File: src/rtl/key_scan_pkg.sv
// Shared types and helpers for the 4x4 keypad scanner (key_col_scanner, key_scan_4x4).
package key_scan_pkg;

  localparam int NUM_COLS = 4;
  localparam int NUM_ROWS = 4;
  localparam int NUM_KEYS = NUM_COLS * NUM_ROWS;

  typedef logic [1:0] state_t;

  localparam state_t IDLE    = 2'd0;
  localparam state_t DEB     = 2'd1;
  localparam state_t PRESSED = 2'd2;
  localparam state_t REL     = 2'd3;

  // Snapshot bit index is col*NUM_ROWS+row; the reported code is row*NUM_COLS+col.
  function automatic logic [3:0] encode_key(input logic [NUM_KEYS-1:0] onehot);
    logic [3:0] code;
    code = '0;
    for (int i = 0; i < NUM_KEYS; i++) begin
      if (onehot[i]) code = 4'((i % NUM_ROWS) * NUM_COLS + (i / NUM_ROWS));
    end
    return code;
  endfunction

endpackage

File: src/rtl/key_scan_4x4_scanner.sv
// Column walker for the keypad: drives one column low per slot, synchronizes the rows
// and assembles a full-scan snapshot, flagging scan_end after the last column is sampled.
module key_col_scanner
  import key_scan_pkg::*;
#(
  parameter int SCAN_DIV = 24000
) (
  input  logic                clk_24m,
  input  logic                rst_n,
  input  logic [NUM_ROWS-1:0] key_row,
  output logic [NUM_COLS-1:0] key_col,
  output logic [NUM_KEYS-1:0] snapshot,
  output logic                scan_end
);

  localparam int SLOT_W = (SCAN_DIV > 1) ? $clog2(SCAN_DIV) : 1;
  localparam int COL_W  = $clog2(NUM_COLS);
  localparam logic [SLOT_W-1:0] SLOT_LAST = SLOT_W'(SCAN_DIV - 1);
  localparam logic [COL_W-1:0]  COL_LAST  = COL_W'(NUM_COLS - 1);

  logic [SLOT_W-1:0]   slot;
  logic [COL_W-1:0]    col;
  logic [NUM_ROWS-1:0] row_meta;
  logic [NUM_ROWS-1:0] row_sync;

  assign key_col = ~(NUM_COLS'(1) << col);

  // Rows are sampled on the last slot cycle, long after the column settled and the
  // two-stage synchronizer caught up.
  always_ff @(posedge clk_24m or negedge rst_n) begin
    if (!rst_n) begin
      slot     <= '0;
      col      <= '0;
      row_meta <= '1;
      row_sync <= '1;
      snapshot <= '0;
      scan_end <= 1'b0;
    end else begin
      row_meta <= key_row;
      row_sync <= row_meta;
      scan_end <= 1'b0;
      if (slot == SLOT_LAST) begin
        slot <= '0;
        col  <= col + COL_W'(1);
        snapshot[col*NUM_ROWS +: NUM_ROWS] <= ~row_sync;
        scan_end <= (col == COL_LAST);
      end else begin
        slot <= slot + SLOT_W'(1);
      end
    end
  end

endmodule

File: src/rtl/key_scan_4x4.sv
// 4x4 keypad scanner top: debounces single-key snapshots over full scans and reports codes.
// Optional auto-repeat while a key is held is enabled by defining KEY_SCAN_REPEAT_EN.
module key_scan_4x4
  import key_scan_pkg::*;
#(
  parameter int SCAN_DIV      = 24000,
  parameter int DEB_SCANS     = 5,
  parameter int REPEAT_DELAY  = 125,
  parameter int REPEAT_PERIOD = 25
) (
  input  logic       clk_24m,
  input  logic       rst_n,
  input  logic [3:0] key_row,
  output logic [3:0] key_col,
  output logic [3:0] key_code,
  output logic       key_valid,
  output logic       key_pressed
);

  localparam int CNT_W = $clog2(DEB_SCANS + 1);
  localparam logic [CNT_W-1:0] CNT_ONE  = CNT_W'(1);
  localparam logic [CNT_W-1:0] CNT_LAST = CNT_W'(DEB_SCANS);

  if (DEB_SCANS < 2 || REPEAT_PERIOD < 1 || REPEAT_PERIOD > REPEAT_DELAY) begin : g_bad_cfg
    $error("key_scan_4x4: DEB_SCANS must be >= 2 and 1 <= REPEAT_PERIOD <= REPEAT_DELAY");
  end

  logic [NUM_KEYS-1:0] snapshot;
  logic [NUM_KEYS-1:0] cand;
  logic                scan_end;
  state_t              state;
  logic [CNT_W-1:0]    cnt;
  logic [CNT_W-1:0]    cnt_inc;
  logic                snap_empty;
  logic                snap_single;
  logic                accept_fire;
  logic                rep_fire;

  key_col_scanner #(
    .SCAN_DIV (SCAN_DIV)
  ) u_scanner (
    .clk_24m  (clk_24m),
    .rst_n    (rst_n),
    .key_row  (key_row),
    .key_col  (key_col),
    .snapshot (snapshot),
    .scan_end (scan_end)
  );

  assign cnt_inc     = cnt + CNT_ONE;
  assign snap_empty  = (snapshot == '0);
  assign snap_single = $onehot(snapshot);
  assign accept_fire = scan_end && (state == DEB) && (snapshot == cand) && (cnt_inc == CNT_LAST);

`ifdef KEY_SCAN_REPEAT_EN
  localparam int REP_W = $clog2(REPEAT_DELAY + 1);
  localparam logic [REP_W-1:0] REP_ONE    = REP_W'(1);
  localparam logic [REP_W-1:0] REP_LAST   = REP_W'(REPEAT_DELAY);
  localparam logic [REP_W-1:0] REP_RELOAD = REP_W'(REPEAT_DELAY - REPEAT_PERIOD);

  logic [REP_W-1:0] rep_cnt;
  logic [REP_W-1:0] rep_inc;
  logic             rep_hit;

  assign rep_inc  = rep_cnt + REP_ONE;
  assign rep_hit  = (rep_inc == REP_LAST);
  assign rep_fire = scan_end && (state == PRESSED) && !snap_empty && rep_hit;

  // The key counts as held through REL, so the count only clears once release is accepted.
  always_ff @(posedge clk_24m or negedge rst_n) begin
    if (!rst_n) begin
      rep_cnt <= '0;
    end else if (scan_end) begin
      if ((state == PRESSED || state == REL) &&
          !(state == REL && snap_empty && cnt_inc == CNT_LAST)) begin
        rep_cnt <= rep_hit ? REP_RELOAD : rep_inc;
      end else begin
        rep_cnt <= '0;
      end
    end
  end
`else
  assign rep_fire = 1'b0;
`endif

  always_ff @(posedge clk_24m or negedge rst_n) begin
    if (!rst_n) begin
      state       <= IDLE;
      cand        <= '0;
      cnt         <= '0;
      key_code    <= '0;
      key_valid   <= 1'b0;
      key_pressed <= 1'b0;
    end else begin
      key_valid <= accept_fire || rep_fire;
      if (scan_end) begin
        case (state)
          IDLE: begin
            if (snap_single) begin
              state <= DEB;
              cand  <= snapshot;
              cnt   <= CNT_ONE;
            end
          end
          DEB: begin
            if (accept_fire) begin
              state       <= PRESSED;
              cnt         <= '0;
              key_code    <= encode_key(cand);
              key_pressed <= 1'b1;
            end else if (snapshot == cand) begin
              cnt <= cnt_inc;
            end else begin
              state <= IDLE;
              cnt   <= '0;
            end
          end
          PRESSED: begin
            if (snap_empty) begin
              state <= REL;
              cnt   <= CNT_ONE;
            end
          end
          REL: begin
            if (!snap_empty) begin
              state <= PRESSED;
              cnt   <= '0;
            end else if (cnt_inc == CNT_LAST) begin
              state       <= IDLE;
              cnt         <= '0;
              key_pressed <= 1'b0;
            end else begin
              cnt <= cnt_inc;
            end
          end
          default: begin
            state <= IDLE;
            cnt   <= '0;
          end
        endcase
      end
    end
  end

endmodule

File: config.mk
export PLATFORM = ihp-sg13g2
export DESIGN_NAME = key_scan_4x4
export DESIGN_NICKNAME = d
export VERILOG_FILES = /design/src/rtl/key_scan_pkg.sv /design/src/rtl/key_scan_4x4_scanner.sv /design/src/rtl/key_scan_4x4.sv
export SDC_FILE = /design/constraint.sdc
export NUM_CORES = 1
export LEC_CHECK = 0
export ABC_CLOCK_PERIOD_IN_PS = 2450
export BUFFER_PORTS_ARGS = -buffer_cell sg13g2_buf_2
export CORE_MARGIN = 22
export CORE_UTILIZATION = 55
export CTS_CLUSTER_DIAMETER = 50
export DETAILED_ROUTE_END_ITERATION = 16
export PLACE_DENSITY_LB_ADDON = 0.12
export RECOVER_POWER = 100
export SLEW_MARGIN = 5
export SYNTH_ARGS = -nofsm -noshare
export SYNTH_HDL_FRONTEND = slang
export SYNTH_SLANG_ARGS = --single-unit
File: constraint.sdc
create_clock -name clk_24m -period 2.45 [get_ports clk_24m]
set_input_delay 0.1225 -clock clk_24m [delete_from_list [all_inputs] [get_ports clk_24m]]
set_output_delay 0.1225 -clock clk_24m [all_outputs]
set_load 0.1 [all_outputs]
File: ihp-sg13g2_excerpts/config.mk
# Excerpt of ihp-sg13g2/config.mk
# The design's config.mk overrides what is set with ?=.
export DONT_USE_CELLS += \
sg13g2_lgcp_1 \
sg13g2_sighold \
sg13g2_slgcp_1 \
sg13g2_dfrbp_2
export IO_PLACER_V ?= Metal2
export IO_PLACER_H ?= Metal3
export MIN_ROUTING_LAYER    ?= Metal2
export MAX_ROUTING_LAYER    ?= Metal5
File: ihp-sg13g2_excerpts/tech.lef
# Excerpt of ihp-sg13g2/lef/sg13g2_tech.lef
LAYER Metal1
  TYPE ROUTING ;
  DIRECTION HORIZONTAL ;
  PITCH 0.42 ;
  WIDTH 0.16 ;
END Metal1
LAYER Metal2
  TYPE ROUTING ;
  DIRECTION VERTICAL ;
  PITCH 0.48 ;
  WIDTH 0.20 ;
END Metal2
LAYER Metal3
  TYPE ROUTING ;
  DIRECTION HORIZONTAL ;
  PITCH 0.42 ;
  WIDTH 0.20 ;
END Metal3
LAYER Metal4
  TYPE ROUTING ;
  DIRECTION VERTICAL ;
  PITCH 0.48 ;
  WIDTH 0.20 ;
END Metal4
LAYER Metal5
  TYPE ROUTING ;
  DIRECTION HORIZONTAL ;
  PITCH 0.42 ;
  WIDTH 0.20 ;
END Metal5
# Excerpt of ihp-sg13g2/lef/sg13g2_stdcell.lef
SITE CoreSite
  CLASS CORE ;
  SIZE 0.48 BY 3.78 ;
END CoreSite
File: ihp-sg13g2_excerpts/setRC.tcl
# Excerpt of ihp-sg13g2/setRC.tcl
# Resistance in kohm and capacitance in pF, per um of wire. Final timing uses extracted values instead.
set_layer_rc -layer Metal2 -resistance 2.53519E-03 -capacitance 1.69121E-04
set_layer_rc -layer Metal3 -resistance 1.54329E-03 -capacitance 1.82832E-04
set_layer_rc -layer Metal4 -resistance 6.31424E-04 -capacitance 1.66454E-04
set_layer_rc -layer Metal5 -resistance 6.84051E-04 -capacitance 8.57431E-05
set_wire_rc -signal -resistance 2.07259E-03 -capacitance 1.73072E-04
set_wire_rc -clock -resistance 2.48603E-03 -capacitance 1.44812E-04
File: ihp-sg13g2_excerpts/cells.lib
/* Excerpt of the cell library that the flow read, with its values unchanged. It holds, for a
   selection of cell families, the type with the most total area after synthesis of run 1. It also
   covers part of the worst setup path after synthesis of run 1. Delay tables are given for some
   arcs of that path, cut to the rows and columns near its slews and loads. Of an arc's conditions,
   only those that set its delay on the path are kept. Everything else is left out. */
/* ihp-sg13g2/lib/sg13g2_stdcell_typ_1p20V_25C.lib */
library (sg13g2_stdcell_typ_1p20V_25C) {
  delay_model : table_lookup;
  capacitive_load_unit (1,pf);
  leakage_power_unit : "1pW";
  time_unit : "1ns";
  voltage_unit : "1V";
  nom_temperature : 25;
  nom_voltage : 1.2;
  operating_conditions (sg13g2_stdcell_typ_1p20V_25C) {
    process : 1;
    temperature : 25;
    voltage : 1.2;
  }
  lu_table_template (TIMING_DELAY_7x7ds1) {
    variable_1 : input_net_transition;
    variable_2 : total_output_net_capacitance;
  }
  cell (sg13g2_a221oi_1) {
    area : 14.5152;
    pin (Y) {
      direction : "output";
      function : "!((A1*A2)+(B1*B2)+C1)";
      timing () {
        related_pin : "A2";
        timing_sense : negative_unate;
        timing_type : combinational;
        when : "(A1 * B1 * !B2 * !C1)";
        cell_rise (TIMING_DELAY_7x7ds1) {
          index_1 ("0.0186, 0.0966");
          index_2 ("0.001, 0.0234");
          values ( \
            "0.118621, 0.318279", \
            "0.148888, 0.349803" \
          );
        }
      }
    }
    pin (A1) {
      direction : "input";
      capacitance : 0.00296655;
    }
    pin (A2) {
      direction : "input";
      capacitance : 0.00300247;
    }
    pin (B1) {
      direction : "input";
      capacitance : 0.00292453;
    }
    pin (B2) {
      direction : "input";
      capacitance : 0.00302059;
    }
    pin (C1) {
      direction : "input";
      capacitance : 0.0028559;
    }
  }
  cell (sg13g2_dfrbpq_1) {
    area : 48.9888;
    cell_leakage_power : 510.516;
    pin (Q) {
      direction : "output";
      function : "IQ";
      timing () {
        related_pin : "CLK";
        timing_sense : non_unate;
        timing_type : rising_edge;
        cell_rise (TIMING_DELAY_7x7ds1) {
          index_1 ("0.0186, 0.0966");
          index_2 ("0.001, 0.0234");
          values ( \
            "0.156312, 0.221556", \
            "0.193883, 0.259702" \
          );
        }
      }
    }
    pin (CLK) {
      direction : "input";
      capacitance : 0.00276968;
    }
    pin (D) {
      direction : "input";
      capacitance : 0.00141962;
    }
    pin (RESET_B) {
      direction : "input";
      capacitance : 0.00508666;
    }
    ff (IQ,IQN) {
      clear : "RESET_B'";
      clocked_on : "CLK";
      next_state : "D";
    }
  }
  cell (sg13g2_mux2_1) {
    area : 18.144;
    cell_leakage_power : 246.339;
    pin (X) {
      direction : "output";
      function : "(!S*A0)+(S*A1)";
      timing () {
        related_pin : "S";
        timing_sense : negative_unate;
        timing_type : combinational;
        when : "(A0 * !A1)";
        cell_rise (TIMING_DELAY_7x7ds1) {
          index_1 ("0.0186, 0.0966");
          index_2 ("0.001, 0.0234, 0.039");
          values ( \
            "0.115562, 0.184804, 0.228487", \
            "0.148863, 0.218209, 0.261906" \
          );
        }
      }
    }
    pin (A0) {
      direction : "input";
      capacitance : 0.00278055;
    }
    pin (A1) {
      direction : "input";
      capacitance : 0.00288461;
    }
    pin (S) {
      direction : "input";
      capacitance : 0.00505031;
    }
  }
  cell (sg13g2_nor2_1) {
    area : 7.2576;
    cell_leakage_power : 82.9235;
    pin (Y) {
      direction : "output";
      function : "!(A+B)";
    }
    pin (A) {
      direction : "input";
      capacitance : 0.00304068;
    }
    pin (B) {
      direction : "input";
      capacitance : 0.00291906;
    }
  }
  cell (sg13g2_o21ai_1) {
    area : 9.072;
    pin (Y) {
      direction : "output";
      function : "!((A1+A2)*B1)";
      timing () {
        related_pin : "A2";
        timing_sense : negative_unate;
        timing_type : combinational;
        cell_rise (TIMING_DELAY_7x7ds1) {
          index_1 ("0.0966, 0.174");
          index_2 ("0.001, 0.0234, 0.039");
          values ( \
            "0.0878974, 0.251992, 0.359716", \
            "0.108542, 0.286795, 0.394957" \
          );
        }
      }
    }
    pin (A1) {
      direction : "input";
      capacitance : 0.00337155;
    }
    pin (A2) {
      direction : "input";
      capacitance : 0.0033406;
    }
    pin (B1) {
      direction : "input";
      capacitance : 0.00320963;
    }
  }
  cell (sg13g2_xnor2_1) {
    area : 14.5152;
    cell_leakage_power : 194.767;
    pin (Y) {
      direction : "output";
      function : "!(A^B)";
    }
    pin (A) {
      direction : "input";
      capacitance : 0.00562179;
    }
    pin (B) {
      direction : "input";
      capacitance : 0.00508831;
    }
  }
  cell (sg13g2_xor2_1) {
    area : 14.5152;
    pin (X) {
      direction : "output";
      function : "(A^B)";
      timing () {
        related_pin : "A";
        timing_sense : positive_unate;
        timing_type : combinational;
        when : "!B";
        cell_rise (TIMING_DELAY_7x7ds1) {
          index_1 ("0.0966, 0.174, 0.3294");
          index_2 ("0.001, 0.0234");
          values ( \
            "0.108702, 0.241829", \
            "0.133612, 0.266107", \
            "0.170334, 0.302101" \
          );
        }
      }
    }
    pin (A) {
      direction : "input";
      capacitance : 0.00574527;
    }
    pin (B) {
      direction : "input";
      capacitance : 0.00513561;
    }
  }
}
# Yosys cells after proc, flatten, opt, wreduce, memory -nomap -nowiden
# Cells that the tools add are included.
# op_classes
n_addsub	19
n_eq_ne	15
shifts	3
mux	36
bitwise_logic	2
reduce_logical	11
# op_table
op	count
$mux 4	14
$neg 4->34	1
$shift 4x34->16 const A	1
$shiftx 4x34->16	1
$mux 3	7
$add 1x1->2	8
$bwmux 16	1
$eq 16x16->1	1
$logic_not 16->1	1
$add 15x1->15 const B	1
$eq 15x15->1 const B	1
$mux 15	1
$add 2x2->3	4
$mux 2	6
$pmux 3 s4	1
$ne 2x2->1 const B	5
$reduce_and 5->1	2
$reduce_and 3->1	3
$add 3x3->4	2
$not 4->4	2
$pmux 2 s4	1
$eq 2x2->1 const B	3
$ne 3x3->1 const B	2
$add 4x4->5	1
11 further kinds	16
# totals
register_bits	69
in_bits	6
output_inout_bits	10
word_cells	98

# Depth between registers and ports, before layout
# Gate-level depths: netlist of run 1.
# depth
depth_word	15
mapped_depth	14
depth_no_buf	10

# Cells and area by module
# Synthesis of run 1 repeated with hierarchy kept, for this count alone.
# hier_totals
cells_unflattened	378
area_unflattened_um2	6822.1
# by_module_without_submodules
module	instances	cells_per_inst	area_per_inst_um2	seq_area_each_um2
key_scan_4x4	1	247	3732.1	1322.7
key_col_scanner	1	131	3089.9	2057.5

# Least setup slack after synthesis of run 1
# Ideal clock, no wire load.
# synth_timing
kind	register to register
start	register u_scanner.snapshot[9]
end	register cand[8]
setup_time_ps	118
arrival_time_ps	2116
t_required_ps	2332
setup_slack_ps	216
path_stages_with_launch	14
n_path_buf	3
period_less_slack_ps	2234
cell_sequence	dfrbpq_1 > buf_8 > xnor2_1 > xnor2_1 > xor2_1 > xnor2_1 > o21ai_1 > a22oi_1 > or4_1 > a221oi_1 > nand2_2 > buf_8 > buf_16 > mux2_1
# synth_between
elab_chain_cells	6
# synth_rtl
element	line	source
start, declared	key_scan_4x4_scanner.sv:12	output logic [NUM_KEYS-1:0] snapshot,
start signal, assigned by index	key_scan_4x4_scanner.sv:45	snapshot[col*NUM_ROWS +: NUM_ROWS] <= ~row_sync;
$add 1x1->2 (not written as such)	key_scan_4x4.sv:52	assign snap_single = $onehot(snapshot);
$add 2x2->3 (not written as such)	key_scan_4x4.sv:52	
$add 3x3->4 (not written as such)	key_scan_4x4.sv:52	
$add 4x4->5 (not written as such)	key_scan_4x4.sv:52	
$eq 5x1->1	key_scan_4x4.sv:52	
$reduce_and 3->1 (no line)	n/a	
end signal, assigned	key_scan_4x4.sv:101	cand <= snapshot;
end, declared	key_scan_4x4.sv:29	logic [NUM_KEYS-1:0] cand;
# No other way between the ends.
# A chain may end at the register's enable or synchronous reset.

# Worst setup path after layout of run 1
# layout_timing
start	register u_scanner.snapshot[7]
end	register cand[15]
# Same word-level chain as after synthesis.

# The excerpt's cells in the synthesized netlist of run 1
# synth_cell_usage
cell_type	count	total_area_um2
dfrbpq_1	69	3380.2
mux2_1	29	526.2
xnor2_1	33	479.0
xor2_1	18	261.3
nor2_1	27	196.0
o21ai_1	18	163.3
a221oi_1	4	58.1
other types (27)	217	2199.0
all cells	415	7263.0

# Cell delays on the worst setup path before layout of run 1
# Ideal clock, no wire load.
# synth_path_start
kind	register to register
launch_clock_arrival_ns	0.0000
# synth_arcs
cell_type	pins	edge_in_out	input_transition_ns	fanout	load_cap_pF	cell_delay_ns	out_arrival_ns
dfrbpq_1	CLK to Q	rise to rise	0.0000	1	0.0087	0.1698	0.1698
buf_8	A to X	rise to rise	0.0467	6	0.0230	0.0782	0.2480
xnor2_1	A to Y	rise to rise	0.0263	4	0.0204	0.1717	0.4196
xnor2_1	B to Y	rise to rise	0.1955	2	0.0115	0.1724	0.5920
xor2_1	A to X	rise to rise	0.1474	5	0.0195	0.2349	0.8269
xnor2_1	B to Y	rise to fall	0.1930	6	0.0179	0.1801	1.0070
o21ai_1	A2 to Y	fall to rise	0.1391	2	0.0057	0.1351	1.1421
a22oi_1	A2 to Y	rise to fall	0.1086	2	0.0058	0.1043	1.2464
or4_1	A to X	fall to fall	0.0686	1	0.0030	0.2107	1.4571
a221oi_1	A2 to Y	fall to rise	0.0420	4	0.0152	0.2547	1.7117
nand2_2	B to Y	rise to fall	0.2566	1	0.0084	0.1039	1.8156
buf_8	A to X	fall to fall	0.0646	7	0.0467	0.1012	1.9168
buf_16	A to X	fall to fall	0.0342	10	0.0500	0.0793	1.9961
mux2_1	S to X	fall to rise	0.0258	1	0.0014	0.1199	2.1160
# synth_capture
arrival_time_ns	2.1160
t_required_ns	2.3315
setup_slack_ns	0.2155

==> reports/metrics.csv, run 1 <==
metric,value,unit
outcome,"complete, but fails checks",
failing checks,max-fanout violations,
class of the most critical hold timing path,in -> async,
floorplan die height,158.9,um
Sum Neg Setup Slack,0,ns
post-synthesis instance total,415,
die area,25250,um2
overall global routing resource usage,0.06240,
Routed Wire Length,11300,um
max_cap viols,0,
max frequency,424.5,MHz
final critical-path setup slack,0.09401,ns
largest net degree at the start of global routing,17,
cts bufs inserted,17,
Clock H-tree levels,4,
total nets after synthesis,421,
overflow left after global routing,0,
Post-Place Worst Slack,0.06206,ns
Starting DRT DRC Count,121,
part of the Yosys area used for sequential elements,0.4654,
routability-driven placement congestion ratio,0.4718,
max-slew headroom at the worst pin,0.8272,
Initial Util,0.5583,
well-tap cell count,0,
cell area after synthesis,7263,um2
post-detail-place hpwl,8625,um
Routed Metal2 length,6302,um
CTS sink cnt,69,
first-pass GRT wire length,18340,um
clk root buf,sg13g2_buf_4,
Rows,30,
Crit path arrival time,2.57,ns
most numerous cell types in the synthesized netlist,"69 x sg13g2_dfrbpq_1, 33 x sg13g2_xnor2_1, 29 x sg13g2_mux2_1, 27 x sg13g2_nor2_1, 26 x sg13g2_nand2_1",
number of buffer cells added on primary ports,15,
worst flop-to-flop path endpoint,cand[15],
number of register bits inferred by synthesis,69,
"IR drop worst, VDD",2.834,mV
fraction of final layout cells sized beyond drive strength 1,0.07741,
number of diodes,0,
Setup crit start kind,register,
number of I/O pins,16,
final worst clock skew,0.003457,ns
worst-case clock buffer depth,2,
Pre-Repair DR Iteration Count,4,
worst skew pair latency,0.33,ns
routed wirelength normalized by instance count,23.65,um
top cell type's share of synthesized area,0.4654,
critical path type,reg -> reg,
required time of the critical path,2.67,ns
largest area contributor in the netlist,sg13g2_dfrbpq_1,
Final Max Tran Viols,0,
Crit. End Element,register,
largest fanout of any net on the critical path,6,
worst reg-to-reg setup slack,0.09,ns
Worst Reg2Reg Path Length in Cells,15,
Layout Utilization,0.6043,
layout filler cell count,689,
via count normalized by instance count,6.291,
final setup fails,0,
final hold viol count,0,
power density normalized to cell area,301.3,nW/um2
Core Footprint,13010,um2
Tmin final,2.356,ns
number of distinct standard cells referenced by the synthesized netlist,34,
clock tree from TritonCTS,done,
leading cell types by total area after synthesis,"sg13g2_dfrbpq_1 47%, sg13g2_mux2_1 7.2%, sg13g2_xnor2_1 6.6%, sg13g2_xor2_1 3.6%, sg13g2_mux2_2 2.7%",
final layout net count,475,
via count of the first global-routing pass,3077,
total design power,2.369,mW
pins over their fanout limit,1,
total number of yosys warnings,1,
cell leakage power,361.1,nW
ratio of final minimum period to clock period,0.9616,
Metal3 Routed Length,4751,um
number of antenna violations at the first check in global routing,0,
Post-Synthesis Mean Instance Area,17.50,um2
DR vias,3007,
die width,158.9,um
Final Hold Slack,0.09407,ns
cell with the most instances after synthesis,sg13g2_dfrbpq_1,
Placement Cell Area,7319,um2
drc violations,0,
dominant synthesized flop cell,sg13g2_dfrbpq_1,
synth-to-layout area growth,8.244,%
Post-Place Cells,440,
clock-pin slew reported for the worst setup and hold paths after clock tree synthesis,0.03,ns
Final Instance Count excl. Fillers,478,
origin of the critical flop-to-flop path,u_scanner.snapshot[7],
Metal4 routed WL,251,um
worst slew pin tran,0.4333,ns
ANT nets after route,0,
final instance area,7862,um2
worst max path at each step:
stage	from	end	depth (start not counted)
after global routing	u_scanner.snapshot[9]	cand[15]	15
after CTS	u_scanner.snapshot[9]	cand[10]	12
final	u_scanner.snapshot[7]	cand[15]	15
after detailed placement	u_scanner.snapshot[9]	cand[10]	12
after global placement	u_scanner.snapshot[9]	cand[10]	12
after floorplan	u_scanner.snapshot[9]	cand[8]	13
logic make-up after synthesis:
logic type | after synthesis | share of synthesized area
and+or+nand+nor | 160 | 0.2024
DFF | 69 | 0.4654
xor gates and xnor gates | 51 | 0.1019
AOI/OAI and AO/OA | 45 | 0.06369
buffers and inverters | 51 | 0.06670
muxes | 39 | 0.09993
worst max-delay path, cell delays in order (launching register included):
cell             delay, ns
sg13g2_dfrbpq_1       0.26
sg13g2_xnor2_1        0.15
sg13g2_buf_1          0.14
sg13g2_mux2_2         0.20
sg13g2_nand3_1        0.06
sg13g2_nand4_1        0.18
sg13g2_o21ai_1        0.19
sg13g2_buf_1          0.12
sg13g2_buf_1          0.08
sg13g2_and3_1         0.13
sg13g2_a221oi_1       0.08
sg13g2_a221oi_1       0.12
sg13g2_buf_2          0.12
sg13g2_nand2_2        0.08
sg13g2_buf_1          0.15
sg13g2_mux2_2         0.17
cells in the final DEF (no fill, tap or decap), drive strengths merged, types with 13 or more instances in the layout:
cell    instances
dfrbpq         69
nand4          13
nor3           14
xor2           18
inv            34
xnor2          33
a21oi          13
nand2b         13
o21ai          18
nand2          27
nand3          16
nor4           17
mux2           39
buf            76
nor2           27
registers in the layout (all words and copies together), names as in the netlist, 2 cells and up:
| signal | flops |
|---|---|
| cand | 16 |
| u_scanner.snapshot | 16 |
| u_scanner.slot | 15 |
| key_code | 4 |
| u_scanner.row_meta | 4 |
| u_scanner.row_sync | 4 |
| cnt | 3 |
| state | 2 |
| u_scanner.col | 2 |
final cells by class:
class                      count  area, um2  area share
multi-input combinational    295       3398      0.4323
inverter                      23      128.8     0.01639
clock inverter                11      59.88    0.007616
sequential                    69       3380      0.4300
clock buffer                  17      391.9     0.04985
timing repair buffer          63      502.6     0.06393
routing by layer:
| metal | global-route usage | part of all wire |
|---|---|---|
| Metal5 | 0 | 0 |
| Metal4 | 0 | 0.022 |
| Metal2 | 0.1637 | 0.56 |
| Metal3 | 0.09434 | 0.42 |
report_power, final:
group          internal, mW  switching (mW)
Combinational       0.00794          0.0165
Sequential             1.52         0.00233
Clock                 0.505           0.319
what timing repair did:
item                                    in CTS  in global routing
gates resized for setup                      0                  1
hold buffers                                 4                  0
setup buffers                                0                  6
endpoints found under the hold margin        4                  0
endpoints found under the setup margin       0                 20
(Power assumes the default switching activity.)
==> inputs of run 2 (changes only) <==
--- a/config.mk
+++ b/config.mk
@@ -13,6 +13,7 @@
 export DETAILED_ROUTE_END_ITERATION = 16
 export PLACE_DENSITY_LB_ADDON = 0.12
 export RECOVER_POWER = 100
+export REMOVE_ABC_BUFFERS = 1
 export SLEW_MARGIN = 5
 export SYNTH_ARGS = -nofsm -noshare
 export SYNTH_HDL_FRONTEND = slang
==> run 2 against run 1 <==
The run still ends with max-fanout violations unresolved. Clock skew up 0.0026 ns. Sequential power is essentially flat. Total power decreased by 0.28%. Clock power down 0.8%. Highest routed layer unchanged.
==> reports/metrics.csv, run 2 (same netlist as run 1, synthesis figures left out) <==
metric,value,unit
CTS sink cnt,69,
ratio of final minimum period to clock period,0.9681,
drc violations,0,
final hold viol count,0,
Worst path depth,13,
Worst Reg2Reg Path Length in Cells,13,
final layout net count,472,
overall global routing resource usage,0.06232,
max_cap viols,0,
Pre-Repair DR Iteration Count,5,
number of diodes,0,
power density normalized to cell area,300.9,nW/um2
cell leakage power,367.5,nW
failing checks,max-fanout violations,
routed wirelength normalized by instance count,23.74,um
routability-driven placement congestion ratio,0.4883,
cell depth of the worst hold path,0,
Post-Place Cells,436,
worst-case clock buffer depth,2,
pins over their fanout limit,1,
Tmin final,2.372,ns
largest fanout of any net on the critical path,7,
worst slew pin tran,0.4289,ns
clock tree from TritonCTS,done,
required time of the critical path,2.67,ns
class of the most critical hold timing path,reg -> reg,
final worst clock skew,0.006097,ns
"IR drop worst, VDD",3.531,mV
combined buffer and inverter count along the critical path,3,
"CP delay by family, top",compound AO/OA/AOI/OAI gates,
post-detail-place hpwl,8361,um
clk root buf,sg13g2_buf_4,
layout filler cell count,676,
critical path type,reg -> reg,
overflow left after global routing,0,
largest stage delay on the critical path,0.28,ns
Metal3 Routed Length,4983,um
well-tap cell count,0,
largest net degree at the start of global routing,17,
Initial Util,0.5583,
first-pass GRT wire length,18120,um
Core Footprint,13010,um2
Regs by FF count,"cand: 16 flops, u_scanner.snapshot: 16 flops, u_scanner.slot: 15 flops",
Routed Wire Length,11280,um
die width,158.9,um
Metal4 routed WL,360,um
ANT nets after route,0,
"leading cell type in the layout, fill and taps excluded",sg13g2_dfrbpq_1,
Rows,30,
"Cell Chain, Critical Path",xnor2_1 > buf_1 > mux2_2 > a22oi_1 > and2_1 > nand3_1 > a221oi_1 > o21ai_1 > a221oi_1 > buf_2 > nand2_2 > buf_1 > mux2_2,
clock-pin slew reported for the worst setup and hold paths after clock tree synthesis,0.03,ns
max frequency,421.6,MHz
Crit path arrival time,2.59,ns
floorplan die height,158.9,um
via count of the first global-routing pass,2994,
number of I/O pins,16,
DR vias,2992,
die area,25250,um2
number of antenna violations at the first check in global routing,0,
synth-to-layout area growth,8.094,%
number of buffer cells added on primary ports,15,
Starting DRT DRC Count,180,
fraction of final layout cells sized beyond drive strength 1,0.08000,
outcome,"complete, but fails checks",
worst skew pair latency,0.33,ns
total design power,2.362,mW
final setup fails,0,
Critical Path Slowest Stage Cell,sg13g2_dfrbpq_1,
via count normalized by instance count,6.299,
Setup crit start kind,register,
Final Max Tran Viols,0,
Crit. End Element,register,
Routed Metal2 length,5933,um
most frequent cells in the layout,"69 x sg13g2_dfrbpq_1, 49 x sg13g2_buf_1, 33 x sg13g2_xnor2_1",
Clock H-tree levels,4,
Final Instance Count excl. Fillers,475,
max-slew headroom at the worst pin,0.8290,
cts bufs inserted,17,
run 2: changes by cell type in the layout (fill, tap and decap cells not counted):
| cell | before | now |
|---|---|---|
| sg13g2_buf_1 | 54 | 49 |
| sg13g2_dlygate4sd3_1 | 4 | 5 |
| sg13g2_buf_2 | 5 | 6 |
run 2: per-layer routing:
layer / track usage / part of all wire / up-vias
Metal4: 0.002329 / 0.032 / 0
Metal1: - / - / 1584
Metal3: 0.09828 / 0.44 / 68
Metal5: 0 / 0 / -
Metal2: 0.1559 / 0.53 / 1340
run 2: report_power, final:
group / switching, mW / internal, mW
Sequential: 0.00285 / 1.52
Combinational: 0.0161 / 0.00872
Clock: 0.311 / 0.505
Total: 0.330 / 2.03
run 2: layout make-up:
class                           instances  area (um2)  share of cell area
Multi-Input combinational cell        295        3398              0.4329
Sequential cell                        69        3380              0.4306
Timing Repair Buffer                   60       491.7             0.06263
Clock buffer                           17       391.9             0.04992
Inverter                               23       128.8             0.01641
Clock inverter                         11       59.88            0.007627
run 2: stage by stage:
step / setup WS (ns) / utilization / TNS, ns / cell area [um2] / hold WS, ns
after floorplan: 0.1036 / - / 0 / 6907 / 0.1733
after global placement: 0.07117 / 0.5604 / 0 / 7290 / 0.1840
after detailed placement: 0.04569 / 0.5604 / 0 / 7290 / 0.1842
after CTS: 0.02043 / 0.6014 / 0 / 7824 / 0.1935
after global routing: -0.03190 / 0.6035 / -0.1757 / 7851 / 0.1925
final: 0.07804 / 0.6035 / 0 / 7851 / 0.1919
run 2: final timing paths:
kind	startpoint	to	slack (ns)
min in group asynchronous	rst_n	u_scanner.slot[8]	0.42
max in group asynchronous	rst_n	cand[8]	1.29
worst max-delay path	u_scanner.snapshot[7]	cand[3]	0.08
worst min register to register	u_scanner.row_meta[3]	u_scanner.row_sync[3]	0.19
worst min-delay path	u_scanner.row_meta[3]	u_scanner.row_sync[3]	0.19
worst max register to register	u_scanner.snapshot[7]	cand[3]	0.08
run 2: what timing repair did:
item	CTS	global route
resized for setup	0	1
hold buffers	5	0
setup buffers	0	6
setup endpoints to repair	0	16
endpoints found under the hold margin	7	0
==> inputs of run 3 (changes only) <==
--- a/config.mk
+++ b/config.mk
@@ -5,7 +5,7 @@
 export SDC_FILE = /design/constraint.sdc
 export NUM_CORES = 1
 export LEC_CHECK = 0
-export ABC_CLOCK_PERIOD_IN_PS = 2450
+export ABC_CLOCK_PERIOD_IN_PS = 2300
 export BUFFER_PORTS_ARGS = -buffer_cell sg13g2_buf_2
 export CORE_MARGIN = 22
 export CORE_UTILIZATION = 55
==> constraint.sdc (replaced) <==
create_clock -name clk_24m -period 2.3 [get_ports clk_24m]
set_input_delay 0.115 -clock clk_24m [delete_from_list [all_inputs] [get_ports clk_24m]]
set_output_delay 0.115 -clock clk_24m [all_outputs]
set_load 0.1 [all_outputs]
==> run 3 against run 2 <==
The run still ends with max-fanout violations unresolved. Critical path depth is the same. Via count grew 0.53%. Non-clock buffer count grew 9. First-iteration DRC count grew 8.9%. Hold slack gained 0.0019 ns. Sequential power grew 7%. Utilization grew 0.54 points. Largest power group unchanged. Setup slack lost 0.0085 ns. Combinational power grew 7%. Die area is the same. Count of clock-buffer cells in the layout is the same. Largest cell class unchanged. Critical path type unchanged.
==> reports/metrics.csv, run 3 (same netlist as run 1, synthesis figures left out) <==
metric,value,unit
cell leakage power,365.1,nW
post-detail-place hpwl,8649,um
Tmin final,2.230,ns
Final Hold Slack,0.1938,ns
overflow left after global routing,0,
die area,25250,um2
worst reg-to-reg setup slack,0.07,ns
"IR drop worst, VDD",2.789,mV
total design power,2.524,mW
number of I/O pins,16,
via count of the first global-routing pass,3070,
Post-Place Cells,442,
final instance area,7922,um2
worst skew pair latency,0.33,ns
power density normalized to cell area,318.6,nW/um2
cell depth of the worst hold path,0,
origin of the critical flop-to-flop path,u_scanner.snapshot[9],
routed wirelength normalized by instance count,23.89,um
worst-case clock buffer depth,2,
routability-driven placement congestion ratio,0.4958,
Clock H-tree levels,4,
final hold viol count,0,
Starting DRT DRC Count,196,
Initial Util,0.5583,
ratio of final minimum period to clock period,0.9698,
ANT nets after route,0,
startpoint of the lowest-slack hold path,u_scanner.row_meta[2],
Pre-Repair DR Iteration Count,4,
synth-to-layout area growth,9.068,%
Worst Reg2Reg Path Length in Cells,13,
Hold Path End,u_scanner.row_sync[2],
Crit path arrival time,2.44,ns
most frequent cells in the layout,"69 x sg13g2_dfrbpq_1, 55 x sg13g2_buf_1, 33 x sg13g2_xnor2_1",
Final Instance Count excl. Fillers,484,
CTS sink cnt,69,
cts bufs inserted,17,
max_cap viols,0,
Rows,30,
well-tap cell count,0,
failing checks,max-fanout violations,
class of the most critical hold timing path,reg -> reg,
Routed Metal2 length,6244,um
final worst clock skew,0.004319,ns
Metal4 routed WL,439,um
Placement Cell Area,7337,um2
final setup fails,0,
number of antenna violations at the first check in global routing,0,
required time of the critical path,2.51,ns
Core Footprint,13010,um2
drc violations,0,
clk root buf,sg13g2_buf_4,
Regs by FF count,"cand: 16 flops, u_scanner.snapshot: 16 flops, u_scanner.slot: 15 flops",
max frequency,448.3,MHz
fraction of final layout cells sized beyond drive strength 1,0.08471,
Metal3 Routed Length,4880,um
final layout net count,481,
clock tree from TritonCTS,done,
floorplan die height,158.9,um
first-pass GRT wire length,18700,um
Final Max Tran Viols,0,
Routed Wire Length,11560,um
max-slew headroom at the worst pin,0.8281,
"leading cell type in the layout, fill and taps excluded",sg13g2_dfrbpq_1,
Setup crit start kind,register,
worst slew pin tran,0.4311,ns
number of buffer cells added on primary ports,15,
clock-pin slew reported for the worst setup and hold paths after clock tree synthesis,0.03,ns
via count normalized by instance count,6.215,
number of diodes,0,
overall global routing resource usage,0.06407,
die width,158.9,um
Layout Utilization,0.6089,
DR vias,3008,
pins over their fanout limit,1,
largest net degree at the start of global routing,17,
Crit. End Element,register,
largest fanout of any net on the critical path,8,
critical path type,reg -> reg,
worst flop-to-flop path endpoint,cand[0],
outcome,"complete, but fails checks",
-- run 3: changes by cell type in the layout (fill, tap and decap cells not counted) --
cell          before  now
sg13g2_buf_1      49   55
sg13g2_buf_2       6    9
-- run 3: worst max-delay path, cell delays in order (launching register included) --
cell and delay [ns]:
sg13g2_dfrbpq_1 0.19, sg13g2_xnor2_1 0.13, sg13g2_buf_2 0.14, sg13g2_mux2_2 0.22, sg13g2_a22oi_1 0.15, sg13g2_and2_1 0.13
sg13g2_nand3_1 0.17, sg13g2_a221oi_1 0.20, sg13g2_o21ai_1 0.08, sg13g2_a221oi_1 0.18, sg13g2_buf_2 0.13, sg13g2_nand2_2 0.07
sg13g2_buf_2 0.15, sg13g2_mux2_2 0.17
-- run 3: worst max-delay path by stage --
| stage | startpoint | endpoint | slack [ns] | cells after the start |
|---|---|---|---|---|
| global route | u_scanner.snapshot[14] | cand[1] | -0.04 | 14 |
| CTS | u_scanner.snapshot[9] | cand[4] | 0.04 | 12 |
| detailed placement | u_scanner.snapshot[9] | cand[4] | -0.04 | 12 |
| finish | u_scanner.snapshot[9] | cand[0] | 0.07 | 13 |
| floorplan | u_scanner.snapshot[9] | cand[1] | -0.05 | 10 |
| global placement | u_scanner.snapshot[9] | cand[15] | -0.04 | 12 |
-- run 3: routing by layer --
metal	track usage	vias to the layer above	part of all wire
Metal1	-	1601	-
Metal2	0.1657	1336	0.54
Metal3	0.09733	71	0.42
Metal4	0.001791	0	0.038
Metal5	0	-	0
-- run 3: stage by stage --
stage                     setup slack (ns)  TNS (ns)
after CTS                          0.04027         0
final                              0.06957         0
after global routing              -0.04285   -0.4903
after floorplan                   -0.04638   -0.4841
after global placement            -0.03576   -0.1650
after detailed placement          -0.04450   -0.2175
-- run 3: cell type report --
type / count / area [um2]
Multi-Input combinational cell: 295 / 3398
Fill cell: 670 / 5088
Inverter: 23 / 128.8
Timing Repair Buffer: 69 / 562.5
Sequential cell: 69 / 3380
Clock buffer: 17 / 391.9
Clock inverter: 11 / 59.88
-- run 3: where the power goes --
part | switching, mW | internal, mW
Sequential | 0.00314 | 1.62
Combinational | 0.0172 | 0.00928
Clock | 0.340 | 0.538
-- run 3: timing repair --
action,in CTS,in global routing
setup endpoints to repair,16,19
endpoints found under the hold margin,4,1
pin swaps,1,5
gates resized for setup,0,2
hold buffers,4,1
setup buffers,1,8
